$ cat src/rtl/gpu_text_writer_if.sv
// gpu_text_writer_if: character stream in, GPU write bus out
interface gpu_text_writer_if;
  logic [7:0] CHAR_DATA;
  logic       CHAR_VALID;
  logic       CHAR_READY;
  logic       BUSY;
  logic       BUS_CLK;
  logic       BUS_CE;
  logic       BUS_RW;
  logic [7:0] BUS_DATA;
  modport master (
    input  CHAR_DATA, CHAR_VALID,
    output CHAR_READY, BUSY, BUS_CLK, BUS_CE, BUS_RW, BUS_DATA
  );
  modport slave (
    output CHAR_DATA, CHAR_VALID,
    input  CHAR_READY, BUSY, BUS_CLK, BUS_CE, BUS_RW, BUS_DATA
  );
endinterface

$ cat src/rtl/gpu_text_writer.sv
// gpu_text_writer: FIFO-buffered byte stream to text-mode GPU write strobes with generated bus clock
module gpu_text_writer #(
  parameter int FIFO_DEPTH = 16,
  parameter int CLK_DIV    = 2,
  parameter int GAP_CYCLES = 1,
  parameter int CLEAR_WAIT = 4803,
  parameter bit AUTO_CR    = 1'b1
) (
  input logic CLK_SYS,
  input logic RST,
  gpu_text_writer_if.master bus
);
  localparam int AW = $clog2(FIFO_DEPTH);
  localparam int DW = CLK_DIV > 1 ? $clog2(CLK_DIV) : 1;
  localparam int CW = $clog2(GAP_CYCLES > CLEAR_WAIT ? GAP_CYCLES : CLEAR_WAIT) + 1;
  typedef enum logic [1:0] {IDLE, STROBE, GAP, HOLD} state_t;
  state_t        state;
  logic [DW-1:0] div;
  logic          bclk, ce, rw, rdy, pend;
  logic [7:0]    dat;
  logic [CW-1:0] cnt;
  logic [7:0]    mem [FIFO_DEPTH];
  logic [AW-1:0] wp, rp;
  logic [AW:0]   count, count_nxt;
  logic          tick, push, pop, free;
  logic [7:0]    head;
  assign tick      = !bclk && div == DW'(CLK_DIV - 1);
  // a finished GAP/HOLD launches the next byte on the same tick so strobe spacing is exactly 1+GAP
  assign free      = state == IDLE || (cnt == '0 && (state == HOLD || (state == GAP && !pend && dat != 8'h7F)));
  assign push      = bus.CHAR_VALID && rdy;
  assign pop       = tick && free && count != '0;
  assign count_nxt = count + (AW+1)'(push) - (AW+1)'(pop);
  assign head      = mem[rp];
  always_ff @(posedge CLK_SYS or posedge RST)
    if (RST) begin
      div  <= '0;
      bclk <= 1'b0;
    end else if (div == DW'(CLK_DIV - 1)) begin
      div  <= '0;
      bclk <= ~bclk;
    end else begin
      div  <= div + 1'b1;
    end
  always_ff @(posedge CLK_SYS)
    if (push) mem[wp] <= bus.CHAR_DATA;
  always_ff @(posedge CLK_SYS or posedge RST)
    if (RST) begin
      wp    <= '0;
      rp    <= '0;
      count <= '0;
      rdy   <= 1'b0;
    end else begin
      wp    <= wp + AW'(push);
      rp    <= rp + AW'(pop);
      count <= count_nxt;
      rdy   <= count_nxt != (AW+1)'(FIFO_DEPTH);
    end
  always_ff @(posedge CLK_SYS or posedge RST)
    if (RST) begin
      state <= IDLE;
      ce    <= 1'b1;
      rw    <= 1'b1;
      dat   <= '0;
      cnt   <= '0;
      pend  <= 1'b0;
    end else if (tick) begin
      if (state == GAP && cnt == '0 && pend) begin
        pend  <= 1'b0;
        dat   <= 8'h0A;
        ce    <= 1'b0;
        rw    <= 1'b0;
        state <= STROBE;
      end else if (state == STROBE) begin
        ce    <= 1'b1;
        rw    <= 1'b1;
        cnt   <= CW'(GAP_CYCLES - 1);
        state <= GAP;
      end else if ((state == GAP || state == HOLD) && cnt != '0) begin
        cnt   <= cnt - 1'b1;
      end else if (state == GAP && dat == 8'h7F) begin
        cnt   <= CW'(CLEAR_WAIT - 1);
        state <= HOLD;
      end else if (pop) begin
        dat   <= (AUTO_CR && head == 8'h0A) ? 8'h0D : head;
        pend  <= AUTO_CR && head == 8'h0A;
        ce    <= 1'b0;
        rw    <= 1'b0;
        state <= STROBE;
      end else begin
        state <= IDLE;
      end
    end
  assign bus.CHAR_READY = rdy;
  assign bus.BUSY       = count != '0 || state != IDLE || pend;
  assign bus.BUS_CLK    = bclk;
  assign bus.BUS_CE     = ce;
  assign bus.BUS_RW     = rw;
  assign bus.BUS_DATA   = dat;
endmodule

$ cat src/flat_wrapper.sv
// flat-port wrapper written by rule: the top's interface ports become plain ports
module gpu_text_writer_flat 
#(
  parameter int FIFO_DEPTH = 16,
  parameter int CLK_DIV    = 2,
  parameter int GAP_CYCLES = 1,
  parameter int CLEAR_WAIT = 4803,
  parameter bit AUTO_CR    = 1'b1
)
  (CLK_SYS, RST, bus_CHAR_DATA, bus_CHAR_VALID, bus_CHAR_READY, bus_BUSY, bus_BUS_CLK, bus_BUS_CE, bus_BUS_RW, bus_BUS_DATA);
  gpu_text_writer_if bus_i ();
  input logic CLK_SYS;
  input logic RST;
  input wire logic [$bits(bus_i.CHAR_DATA)-1:0] bus_CHAR_DATA;
  input wire logic [$bits(bus_i.CHAR_VALID)-1:0] bus_CHAR_VALID;
  output wire logic [$bits(bus_i.CHAR_READY)-1:0] bus_CHAR_READY;
  output wire logic [$bits(bus_i.BUSY)-1:0] bus_BUSY;
  output wire logic [$bits(bus_i.BUS_CLK)-1:0] bus_BUS_CLK;
  output wire logic [$bits(bus_i.BUS_CE)-1:0] bus_BUS_CE;
  output wire logic [$bits(bus_i.BUS_RW)-1:0] bus_BUS_RW;
  output wire logic [$bits(bus_i.BUS_DATA)-1:0] bus_BUS_DATA;
  assign bus_i.CHAR_DATA = bus_CHAR_DATA;
  assign bus_i.CHAR_VALID = bus_CHAR_VALID;
  assign bus_CHAR_READY = bus_i.CHAR_READY;
  assign bus_BUSY = bus_i.BUSY;
  assign bus_BUS_CLK = bus_i.BUS_CLK;
  assign bus_BUS_CE = bus_i.BUS_CE;
  assign bus_BUS_RW = bus_i.BUS_RW;
  assign bus_BUS_DATA = bus_i.BUS_DATA;
  gpu_text_writer #(.FIFO_DEPTH(FIFO_DEPTH), .CLK_DIV(CLK_DIV), .GAP_CYCLES(GAP_CYCLES), .CLEAR_WAIT(CLEAR_WAIT), .AUTO_CR(AUTO_CR)) u_core (.CLK_SYS(CLK_SYS), .RST(RST), .bus(bus_i));
endmodule
$ cat config.mk
export PLATFORM = asap7
export DESIGN_NAME = gpu_text_writer_flat
export DESIGN_NICKNAME = d
export VERILOG_FILES = /design/src/rtl/gpu_text_writer_if.sv /design/src/rtl/gpu_text_writer.sv /design/src/flat_wrapper.sv
export SDC_FILE = /design/constraint.sdc
export NUM_CORES = 1
export LEC_CHECK = 0
export ABC_AREA = 1
export ABC_CLOCK_PERIOD_IN_PS = 390
export BUFFER_PORTS_ARGS = -buffer_cell BUFx2_ASAP7_75t_R
export CAP_MARGIN = 20
export CORE_MARGIN = 1.5
export CORE_UTILIZATION = 45
export CORNER = BC
export CTS_BUF_LIST = BUFx2_ASAP7_75t_R
export CTS_CLUSTER_DIAMETER = 30
export DETAILED_ROUTE_END_ITERATION = 12
export GPL_ROUTABILITY_DRIVEN = 0
export SLEW_MARGIN = 20
export SYNTH_ARGS = -nofsm -noshare
export SYNTH_HDL_FRONTEND = slang
export SYNTH_SLANG_ARGS = --single-unit
$ cat constraint.sdc
# times in ps, capacitances in fF
create_clock -name CLK_SYS -period 390 [get_ports CLK_SYS]
set_clock_uncertainty 10 [all_clocks]
set_input_delay 0 -clock CLK_SYS [delete_from_list [all_inputs] [get_ports CLK_SYS]]
set_output_delay 0 -clock CLK_SYS [all_outputs]
set_load 5 [all_outputs]
==> impl_results.md, run 1 <==
* Outcome: finished, final reports clean
* Final hold vios at 0
* P_leak at 74.57 nW
* Largest net degree at the start of global routing at 82
* CP endpoint kind: flip-flop
* Final setup vio count at 0
* Fin worst setup slack at 25.50 ps
* M2 wire length at 1121 µm
* Initial Util at 45.58%
* GRT Overall Usage at 8.176%
* M4 Wirelength at 151 µm
* Synth Cell Area at 129.0 µm²
* Fmax at 2743 MHz
* CTS max path bufs at 2
* Vias at 8,307
* Max-slew violations at 0
* Worst setup SP type: flip-flop
* Synth-to-Final Area Change at 7.867%
* CTS tree: built
* Fin crit share at 93.46%
* Yosys reg bits at 170
* CP Max Fanout at 11
* XOR/XNOR share of the synthesized area at 1.741%
* HP Class: in -> reg
* Worst hold slack at 5.683 ps
* Final min period at 364.5 ps
* Async S/R FF share, synth at 24.71%
* PortBufs at 23
* Hold Buf Count CTS at 56
* MaxCap Viol Count at 0
* Core ar. at 282.9 µm²
* Slew @ Worst Pin at 247.4 ps
* Rows at 62
* H-tree lvl count at 4
* Simple-gate share of the synthesized area at 24.54%
* Avg Inst Size Synth at 0.1296 µm²
* Main synth FF type: DFFHQNx1
* Compound-Gate Fraction of Synth Area at 25.08%
* Routed len/inst at 2.089 µm
* Post-CTS resize count at 0
* Setup WS pre-CTS at 30.54 ps
* Post-synthesis sequential area ratio at 41.28%
* Worst skew pair latency at 64 ps
* CTS Sinks at 170
* Setup TNS at 0 ps
* Ports at 24
* Max VDD drop at 6963 µV
* Critical Path RT at 432 ps
* DRC at 0
* Commonest non-fill, non-tap cell in the layout: NAND2x1
* Die area at 397.2 µm²
* WS Path Type: reg -> reg
* Post-CTS Setup Bufs at 0
* Vias/cell at 6.765
* Fin cells at 1,228
* Most frequent cells in the layout: 157 x NAND2x1, 128 x DFFHQNx1, 121 x NOR2x1
* First-pass GRT wire length at 4028 µm
* # nets final at 1,103
* Post-Syn Instances at 995
* Initial DRC Count at 169
* Die width at 19.93 µm
* GRT overflow at 0
* Die height at 19.93 µm
* Number of instances in the placed design at 1,137
* Total CTS buffers at 17
* Hpwl dp at 1683 µm
* Power density cells at 27,850 nW/µm²
* Drt pass-1 iters at 4
* CP arrival at 406 ps
* Netlist cell types at 35
* Fraction of layout cells with a size suffix above 1 at 25.72%
* CTS clk-pin slew, worst paths at 36 ps
* Adder-cell share of the synthesized area at 0.1583%
* Vias in the first global route at 7,515
* Unrepaired setup endpoints after global routing: false
* Max_slew headroom at 22.67%
* Clock root buffer: BUFx2
* M3 routed WL at 1255 µm
* Final WL at 2565 µm
* Diodes inserted at 0
* Main combinational cell family by area after synthesis: compound AO/OA/AOI/OAI gates
* Final ANT Viol Nets at 0
* Synth warn at 1
==> layout make-up <==
type                            instances  area (µm²)
Fill cell                            1547       143.8
Multi-Input combinational cell        667       66.46
Sequential cell                       170       53.25
Timing Repair Buffer                   91       6.940
Inverter                              102       4.578
Tap cell                              124       3.616
Tie cell                               42       1.837
Clock buffer                           20       1.458
Clock inverter                         12      0.9914
==> critical path, cell delays in order (launching register included) <==
cell and delay (ps):
DFFASRHQNx1 60, AND4x2 41, NAND2x2 13, OAI21x1 18
NAND2x2 15, NOR2x2 18, INVx5 15, NAND2x2 11
AOI21x1 17, FAx1 30, INVx1 15, AND2x2 19
AO21x1 17, XOR2x2 25, INVx1 6, AND4x1 15
OAI21x1 6
==> layer usage <==
layer,global-route usage [%],share of wire [%],vias up
M7,0,0,-
M6,0,0,0
M5,1.394,1.4,0
M4,2.023,5.9,26
M3,16.39,49,264
M2,19.91,44,4682
M1,-,-,3335
==> cell usage after synthesis, types with 7 or more instances <==
cell type    instances  area, µm²
AO21x1              76      6.648
NAND2x1            157      13.73
BUFx3                9     0.7873
AOI211x1             9      1.575
OAI21x1             64      7.465
AND3x1              10     0.8748
DFFHQNx1           128      37.32
NOR2x1             121      10.59
AOI21x1             55      6.415
AND2x2              38      3.324
OA21x2              87      8.879
DFFASRHQNx1         42      15.92
INVx1               99      4.330
NAND2x2              7      1.021
XOR2x2              12      1.925
BUFx2               40      2.916
==> kinds of logic (layout without fill, tap and decap cells) <==
logic type | count (synthesis) | count (layout)
other | 1 | 42
buffers and inverters | 157 | 225
and+or+nand+nor | 350 | 350
adders and majority gates | 1 | 1
DFF | 170 | 170
AOI/OAI and AO/OA | 302 | 302
xor gates and xnor gates | 14 | 14
==> power breakdown <==
group / leakage [nW] / switching, W / total [W] / internal [W]
registers: 23.7 / 0.000208 / 0.00141 / 0.00120
clock network: 1.59 / 0.000247 / 0.000336 / 0.0000888
logic: 49.3 / 0.00120 / 0.00213 / 0.000927
total: 74.6 / 0.00166 / 0.00387 / 0.00222
==> worst paths after layout <==
kind	startpoint	endpoint	slack, ps	cells past startpoint
max	u_core.cnt[0]$_DFFE_PP0P_	u_core.bus.CHAR_READY$_DFF_PP0_	26	16
min	bus_CHAR_DATA[1]	u_core.mem[13][1]$_DFFE_PP_	6	7
max reg2reg	u_core.cnt[0]$_DFFE_PP0P_	u_core.bus.CHAR_READY$_DFF_PP0_	26	16
min reg2reg	u_core.div$_DFF_PP0_	u_core.div$_DFF_PP0_	31	0
max in group asynchronous	RST	u_core.cnt[4]$_DFFE_PP0P_	313	9
min in group asynchronous	RST	u_core.bus.BUS_CE$_DFFE_PP1P_	12	9
==> registers in the layout, summed over array words and instances (netlist names) <==
signal / cells
u_core.bus.BUS_CE: 1
u_core.bus.CHAR_READY: 1
u_core.bus.BUS_CLK: 1
u_core.state: 2
u_core.bus.BUS_DATA: 8
u_core.rp: 4
u_core.pend: 1
u_core.mem: 128
u_core.count: 5
u_core.cnt: 14
u_core.wp: 4
u_core.div: 1
==> per-stage QoR <==
| stage | total power, W | cell area, µm² | util, % |
|---|---|---|---|
| after floorplan | 0.003329 | 130.8 | - |
| after global placement | 0.003520 | 132.4 | 46.78 |
| after detailed placement | 0.003527 | 132.4 | 46.78 |
| after CTS | 0.003879 | 138.9 | 49.09 |
| after global routing | 0.004022 | 139.1 | 49.17 |
| final | 0.003874 | 139.1 | 49.17 |
Note: power is estimated with default switching activity, not from simulation.
==> run 2: changes to the inputs <==
- CELL_PAD_IN_SITES_DETAIL_PLACEMENT: not set -> 0
- CELL_PAD_IN_SITES_GLOBAL_PLACEMENT: not set -> 1
- PLACE_DENSITY_LB_ADDON: not set -> 0.1
==> impl_results.md, run 2 (same netlist as run 1, synthesis figures left out) <==
* Outcome: finished, final reports clean
* Vias/cell at 6.759
* Max VDD drop at 6010 µV
* Post-CTS Setup Bufs at 0
* CTS clk-pin slew, worst paths at 35 ps
* Die width at 19.93 µm
* Max_slew headroom at 33.06%
* Worst skew pair latency at 65 ps
* Fmax at 2708 MHz
* Routed len/inst at 2.102 µm
* WP buf/inv at 3
* MaxCap Viol Count at 0
* Reg2reg setup slack at 21 ps
* Clock root buffer: BUFx2
* M4 Wirelength at 120 µm
* Fraction of layout cells with a size suffix above 1 at 25.77%
* Final setup vio count at 0
* Ports at 24
* Core ar. at 282.9 µm²
* GRT overflow at 0
* Biggest register: u_core.mem
* WS Path Type: reg -> reg
* Final WL at 2585 µm
* Die area at 397.2 µm²
* R2r worst-path depth at 16
* Most frequent cells in the layout: 157 x NAND2x1, 128 x DFFHQNx1, 121 x NOR2x1
* Final hold vios at 0
* Power density cells at 27,710 nW/µm²
* First-pass GRT wire length at 4014 µm
* FF-to-FF Start: u_core.cnt[0]$_DFFE_PP0P_
* Worst hold slack at 5.249 ps
* Critical Path RT at 428 ps
* Die height at 19.93 µm
* Fin crit share at 94.69%
* HP Class: in -> reg
* Slew @ Worst Pin at 214.2 ps
* Max FFs per register at 128
* Worst hold stages at 6
* CP Max Fanout at 11
* Total CTS buffers at 17
* H-tree lvl count at 4
* P_leak at 74.50 nW
* # nets final at 1,105
* M3 routed WL at 1284 µm
* Setup WS pre-CTS at 29.19 ps
* CTS tree: built
* Initial Util at 45.58%
* Slowest cell on crit path: DFFASRHQNx1
* Unrepaired setup endpoints after global routing: false
* Vias in the first global route at 7,432
* Vias at 8,314
* Post-CTS resize count at 0
* Worst path top cell family by delay: simple AND/OR/NAND/NOR gates
* Largest net degree at the start of global routing at 56
* Drt pass-1 iters at 3
* Setup TNS at 0 ps
* Rows at 62
* Worst path max stage delay at 61 ps
* DRC at 0
* Initial DRC Count at 104
* Commonest non-fill, non-tap cell in the layout: NAND2x1
* Hold_sp: bus_CHAR_DATA[3]
* Fin worst setup slack at 20.69 ps
* Reg2Reg Capture Point: u_core.bus.CHAR_READY$_DFF_PP0_
* CTS Sinks at 170
* Tot Pwr at 0.003856 W
* Final ANT Viol Nets at 0
* CTS max path bufs at 2
* Diodes inserted at 0
* CP Cell Sequence: AND4x2, NAND2x2, OAI21x1, NAND2x2, NOR2x2, INVx5, NAND2x2, AOI21x1, FAx1, INVx1, AND2x2, AO21x1, XOR2x2, INVx1, AND4x1, OAI21x1
* Final min period at 369.3 ps
* GRT Overall Usage at 8.183%
* Hpwl dp at 1688 µm
* Max-slew violations at 0
* Synth-to-Final Area Change at 7.867%
* PortBufs at 23
* CP endpoint kind: flip-flop
* CP dominant cell by count: NAND2x2
* M2 wire length at 1138 µm
* Worst setup SP type: flip-flop
* CP arrival at 407 ps
* Uppermost layer routed: M5
* Worst Hold Endpoint: u_core.mem[12][3]$_DFFE_PP_
-- run 2: how the worst max path moves through the flow --
| stage | cells after the start | startpoint | to | slack [ps] |
|---|---|---|---|---|
| finish | 16 | u_core.cnt[0]$_DFFE_PP0P_ | u_core.bus.CHAR_READY$_DFF_PP0_ | 21 |
| detailed placement | 16 | u_core.cnt[0]$_DFFE_PP0P_ | u_core.bus.CHAR_READY$_DFF_PP0_ | 29 |
| floorplan | 17 | u_core.cnt[0]$_DFFE_PP0P_ | u_core.bus.CHAR_READY$_DFF_PP0_ | 40 |
| CTS | 16 | u_core.cnt[0]$_DFFE_PP0P_ | u_core.bus.CHAR_READY$_DFF_PP0_ | 21 |
| global route | 16 | u_core.cnt[0]$_DFFE_PP0P_ | u_core.bus.CHAR_READY$_DFF_PP0_ | 7 |
| global placement | 16 | u_core.cnt[0]$_DFFE_PP0P_ | u_core.bus.CHAR_READY$_DFF_PP0_ | 33 |
-- run 2: tightest hold or removal path: cells and delay by family --
kind,cells,cell delay (ps)
compound gates,1,21
buf+inv,5,72
-- run 2: final cells by class --
class | instances | area [µm²]
Tap cell | 124 | 3.616
Tie cell | 42 | 1.837
Sequential cell | 170 | 53.25
Inverter | 102 | 4.578
Fill cell | 1598 | 143.8
Clock buffer | 19 | 1.385
Multi-Input combinational cell | 667 | 66.46
Timing Repair Buffer | 93 | 6.998
Clock inverter | 13 | 1.006
-- run 2: timing repair --
item                                    in CTS  in global routing
hold buffers                                55                  4
endpoints found under the setup margin       0                  0
endpoints found under the hold margin      153                 13
-- run 2: power by group --
part	leakage, nW	switching [W]	internal [W]
logic	49.3	0.00119	0.000924
registers	23.7	0.000207	0.00120
clock network	1.53	0.000244	0.0000849
total	74.5	0.00164	0.00221
-- run 2: metrics by stage --
| stage | instances | area, µm² | utilization, % |
|---|---|---|---|
| global route | 1230 | 139.1 | 49.17 |
| finish | 1230 | 139.1 | 49.17 |
| floorplan | 1036 | 130.8 | - |
| detailed placement | 1139 | 132.4 | 46.81 |
| global placement | 1139 | 132.4 | 46.81 |
| CTS | 1226 | 138.8 | 49.07 |
-- run 2: layer usage --
metal / global-route usage (%) / up-vias
M1: - / 3339
M7: 0 / -
M5: 1.570 / 0
M3: 16.56 / 257
M2: 19.82 / 4676
M4: 1.775 / 42
M6: 0 / 0
==> run 3: changes to the inputs <==
- MAX_ROUTING_LAYER: not set -> M5
==> impl_results.md, run 3 (same netlist as run 1, synthesis figures left out) <==
* Max_slew headroom at 50.44%
* Clock root buffer: BUFx2
* Fmax at 2712 MHz
* Gate power share at 54.5%
* CTS max path bufs at 2
* Worst path max stage delay at 61 ps
* Core ar. at 282.9 µm²
* Fin worst setup slack at 21.31 ps
* Slowest cell on crit path: DFFASRHQNx1
* Drt pass-1 iters at 4
* GRT overflow at 0
* Fraction of layout cells with a size suffix above 1 at 25.66%
* Commonest non-fill, non-tap cell in the layout: NAND2x1
* CTS tree: built
* Die height at 19.93 µm
* Dpl cell area at 132.5 µm²
* Final setup vio count at 0
* Largest net degree at the start of global routing at 83
* Worst path top cell family by delay: simple AND/OR/NAND/NOR gates
* Reg2reg setup slack at 21 ps
* DRC at 0
* WS Path Type: reg -> reg
* Worst skew pair latency at 65 ps
* PortBufs at 23
* CP arrival at 407 ps
* H-tree lvl count at 4
* Slew @ Worst Pin at 158.6 ps
* CP Cell Sequence: AND4x2, NAND2x2, OAI21x1, NAND2x2, NOR2x2, INVx5, NAND2x2, AOI21x1, FAx1, INVx1, AND2x2, AO21x1, XOR2x2, INVx1, AND4x1, OAI21x1
* # nets final at 1,103
* Max-slew violations at 0
* Hold_sp: bus_CHAR_DATA[6]
* Finished Core Util at 49.18%
* GRT Overall Usage at 10.79%
* MaxCap Viol Count at 0
* Outcome: finished, final reports clean
* Routed len/inst at 2.117 µm
* CP dominant cell by count: NAND2x2
* Worst setup SP type: flip-flop
* Final ANT Viol Nets at 0
* Initial Util at 45.58%
* WP buf/inv at 3
* Unrepaired setup endpoints after global routing: false
* R2r worst-path depth at 16
* Synth-to-Final Area Change at 7.879%
* Worst Hold Endpoint: u_core.mem[12][6]$_DFFE_PP_
* Setup WS pre-CTS at 29.33 ps
* Critical Path RT at 428 ps
* Most frequent cells in the layout: 157 x NAND2x1, 128 x DFFHQNx1, 121 x NOR2x1
* HP Class: in -> reg
* Final min period at 368.7 ps
* Power density cells at 27,750 nW/µm²
* P_sw at 0.001662 W
* CTS clk-pin slew, worst paths at 35 ps
* Hpwl dp at 1701 µm
* Die area at 397.2 µm²
* Clk pwr share at 9.0%
* Switch share at 43.05%
* Fillers at 1,597
* P_leak at 74.64 nW
* CTS Sinks at 170
* Setup TNS at 0 ps
* Final hold vios at 0
* Biggest register: u_core.mem
* Total CTS buffers at 17
* Initial DRC Count at 93
* Ports at 24
* Fin crit share at 94.53%
* First-pass GRT wire length at 4094 µm
* CP endpoint kind: flip-flop
* Max FFs per register at 128
* Diodes inserted at 0
* Vias/cell at 6.769
* CP Max Fanout at 11
* Reg power frac at 36.5%
* Vias in the first global route at 7,613
* Worst hold stages at 6
* Vias at 8,306
* Max VDD drop at 7712 µV
* Design area at 139.1 µm²
* Die width at 19.93 µm
* Crit path from: u_core.cnt[0]$_DFFE_PP0P_
* Internal Pwr Total at 0.002198 W
* Rows at 62
* Reg2Reg Capture Point: u_core.bus.CHAR_READY$_DFF_PP0_
* FF-to-FF Start: u_core.cnt[0]$_DFFE_PP0P_
* Final WL at 2597 µm
## run 3: changes by cell type in the layout (fill, tap and decap cells not counted)
cell / delta
INVx6: +1
INVx1: -1
BUFx6f: +1
BUFx3: -1
INVx4: -1
INVx5: +4
BUFx2: -4
INVx3: -2
## run 3: worst max-delay path by stage
stage / end / cells after the start
finish: u_core.bus.CHAR_READY$_DFF_PP0_ / 16
global route: u_core.bus.CHAR_READY$_DFF_PP0_ / 16
floorplan: u_core.bus.CHAR_READY$_DFF_PP0_ / 17
detailed placement: u_core.bus.CHAR_READY$_DFF_PP0_ / 16
global placement: u_core.bus.CHAR_READY$_DFF_PP0_ / 16
CTS: u_core.bus.CHAR_READY$_DFF_PP0_ / 16
## run 3: power by group through the flow
stage | Combinational, W | Sequential (W) | Clock, W
final | 0.00211 | 0.00141 | 0.000346
after global routing | 0.00221 | 0.00143 | 0.000369
after CTS | 0.00211 | 0.00141 | 0.000352
after detailed placement | 0.00208 | 0.00144 | 0
after global placement | 0.00207 | 0.00144 | 0
after floorplan | 0.00191 | 0.00142 | 0
## run 3: timing repair
item,in CTS,in global routing
hold endpoints to repair,155,0
setup buffers,0,0
resized for setup,0,0
hold buffers,57,0
## run 3: routing by layer
metal	global-route usage [%]	share of wire (%)	vias to the layer above	wire, µm
M5	1.704	1.7	0	45
M3	16.84	49	233	1283
M1	-	-	3334	-
M4	1.547	4.2	40	109
M6	-	0	0	0
M7	-	0	-	0
M2	20.09	45	4699	1159
## run 3: final cells by class
type / count / area (µm²) / area share (%)
tap: 124 / 3.616 / 2.599
clock buffer: 17 / 1.239 / 0.8907
inverter: 102 / 4.578 / 3.290
tie: 42 / 1.837 / 1.320
sequential: 170 / 53.25 / 38.27
clock inverter: 14 / 1.254 / 0.9012
timing repair buffer: 91 / 6.911 / 4.967
multi-input combinational: 667 / 66.46 / 47.76
## run 3: tightest hold or removal path: cells and delay by family
kind | cells | cell delay [ps]
buf+inv | 5 | 72
compound gates | 1 | 20
## run 3: stage by stage
stage	hold WS [ps]	cells	total power, W
global placement	19.68	1139	0.003513
detailed placement	19.85	1139	0.003514
CTS	1.342	1227	0.003878
floorplan	-4.427	1036	0.003329
finish	4.252	1227	0.003861
global route	0.6391	1227	0.004012
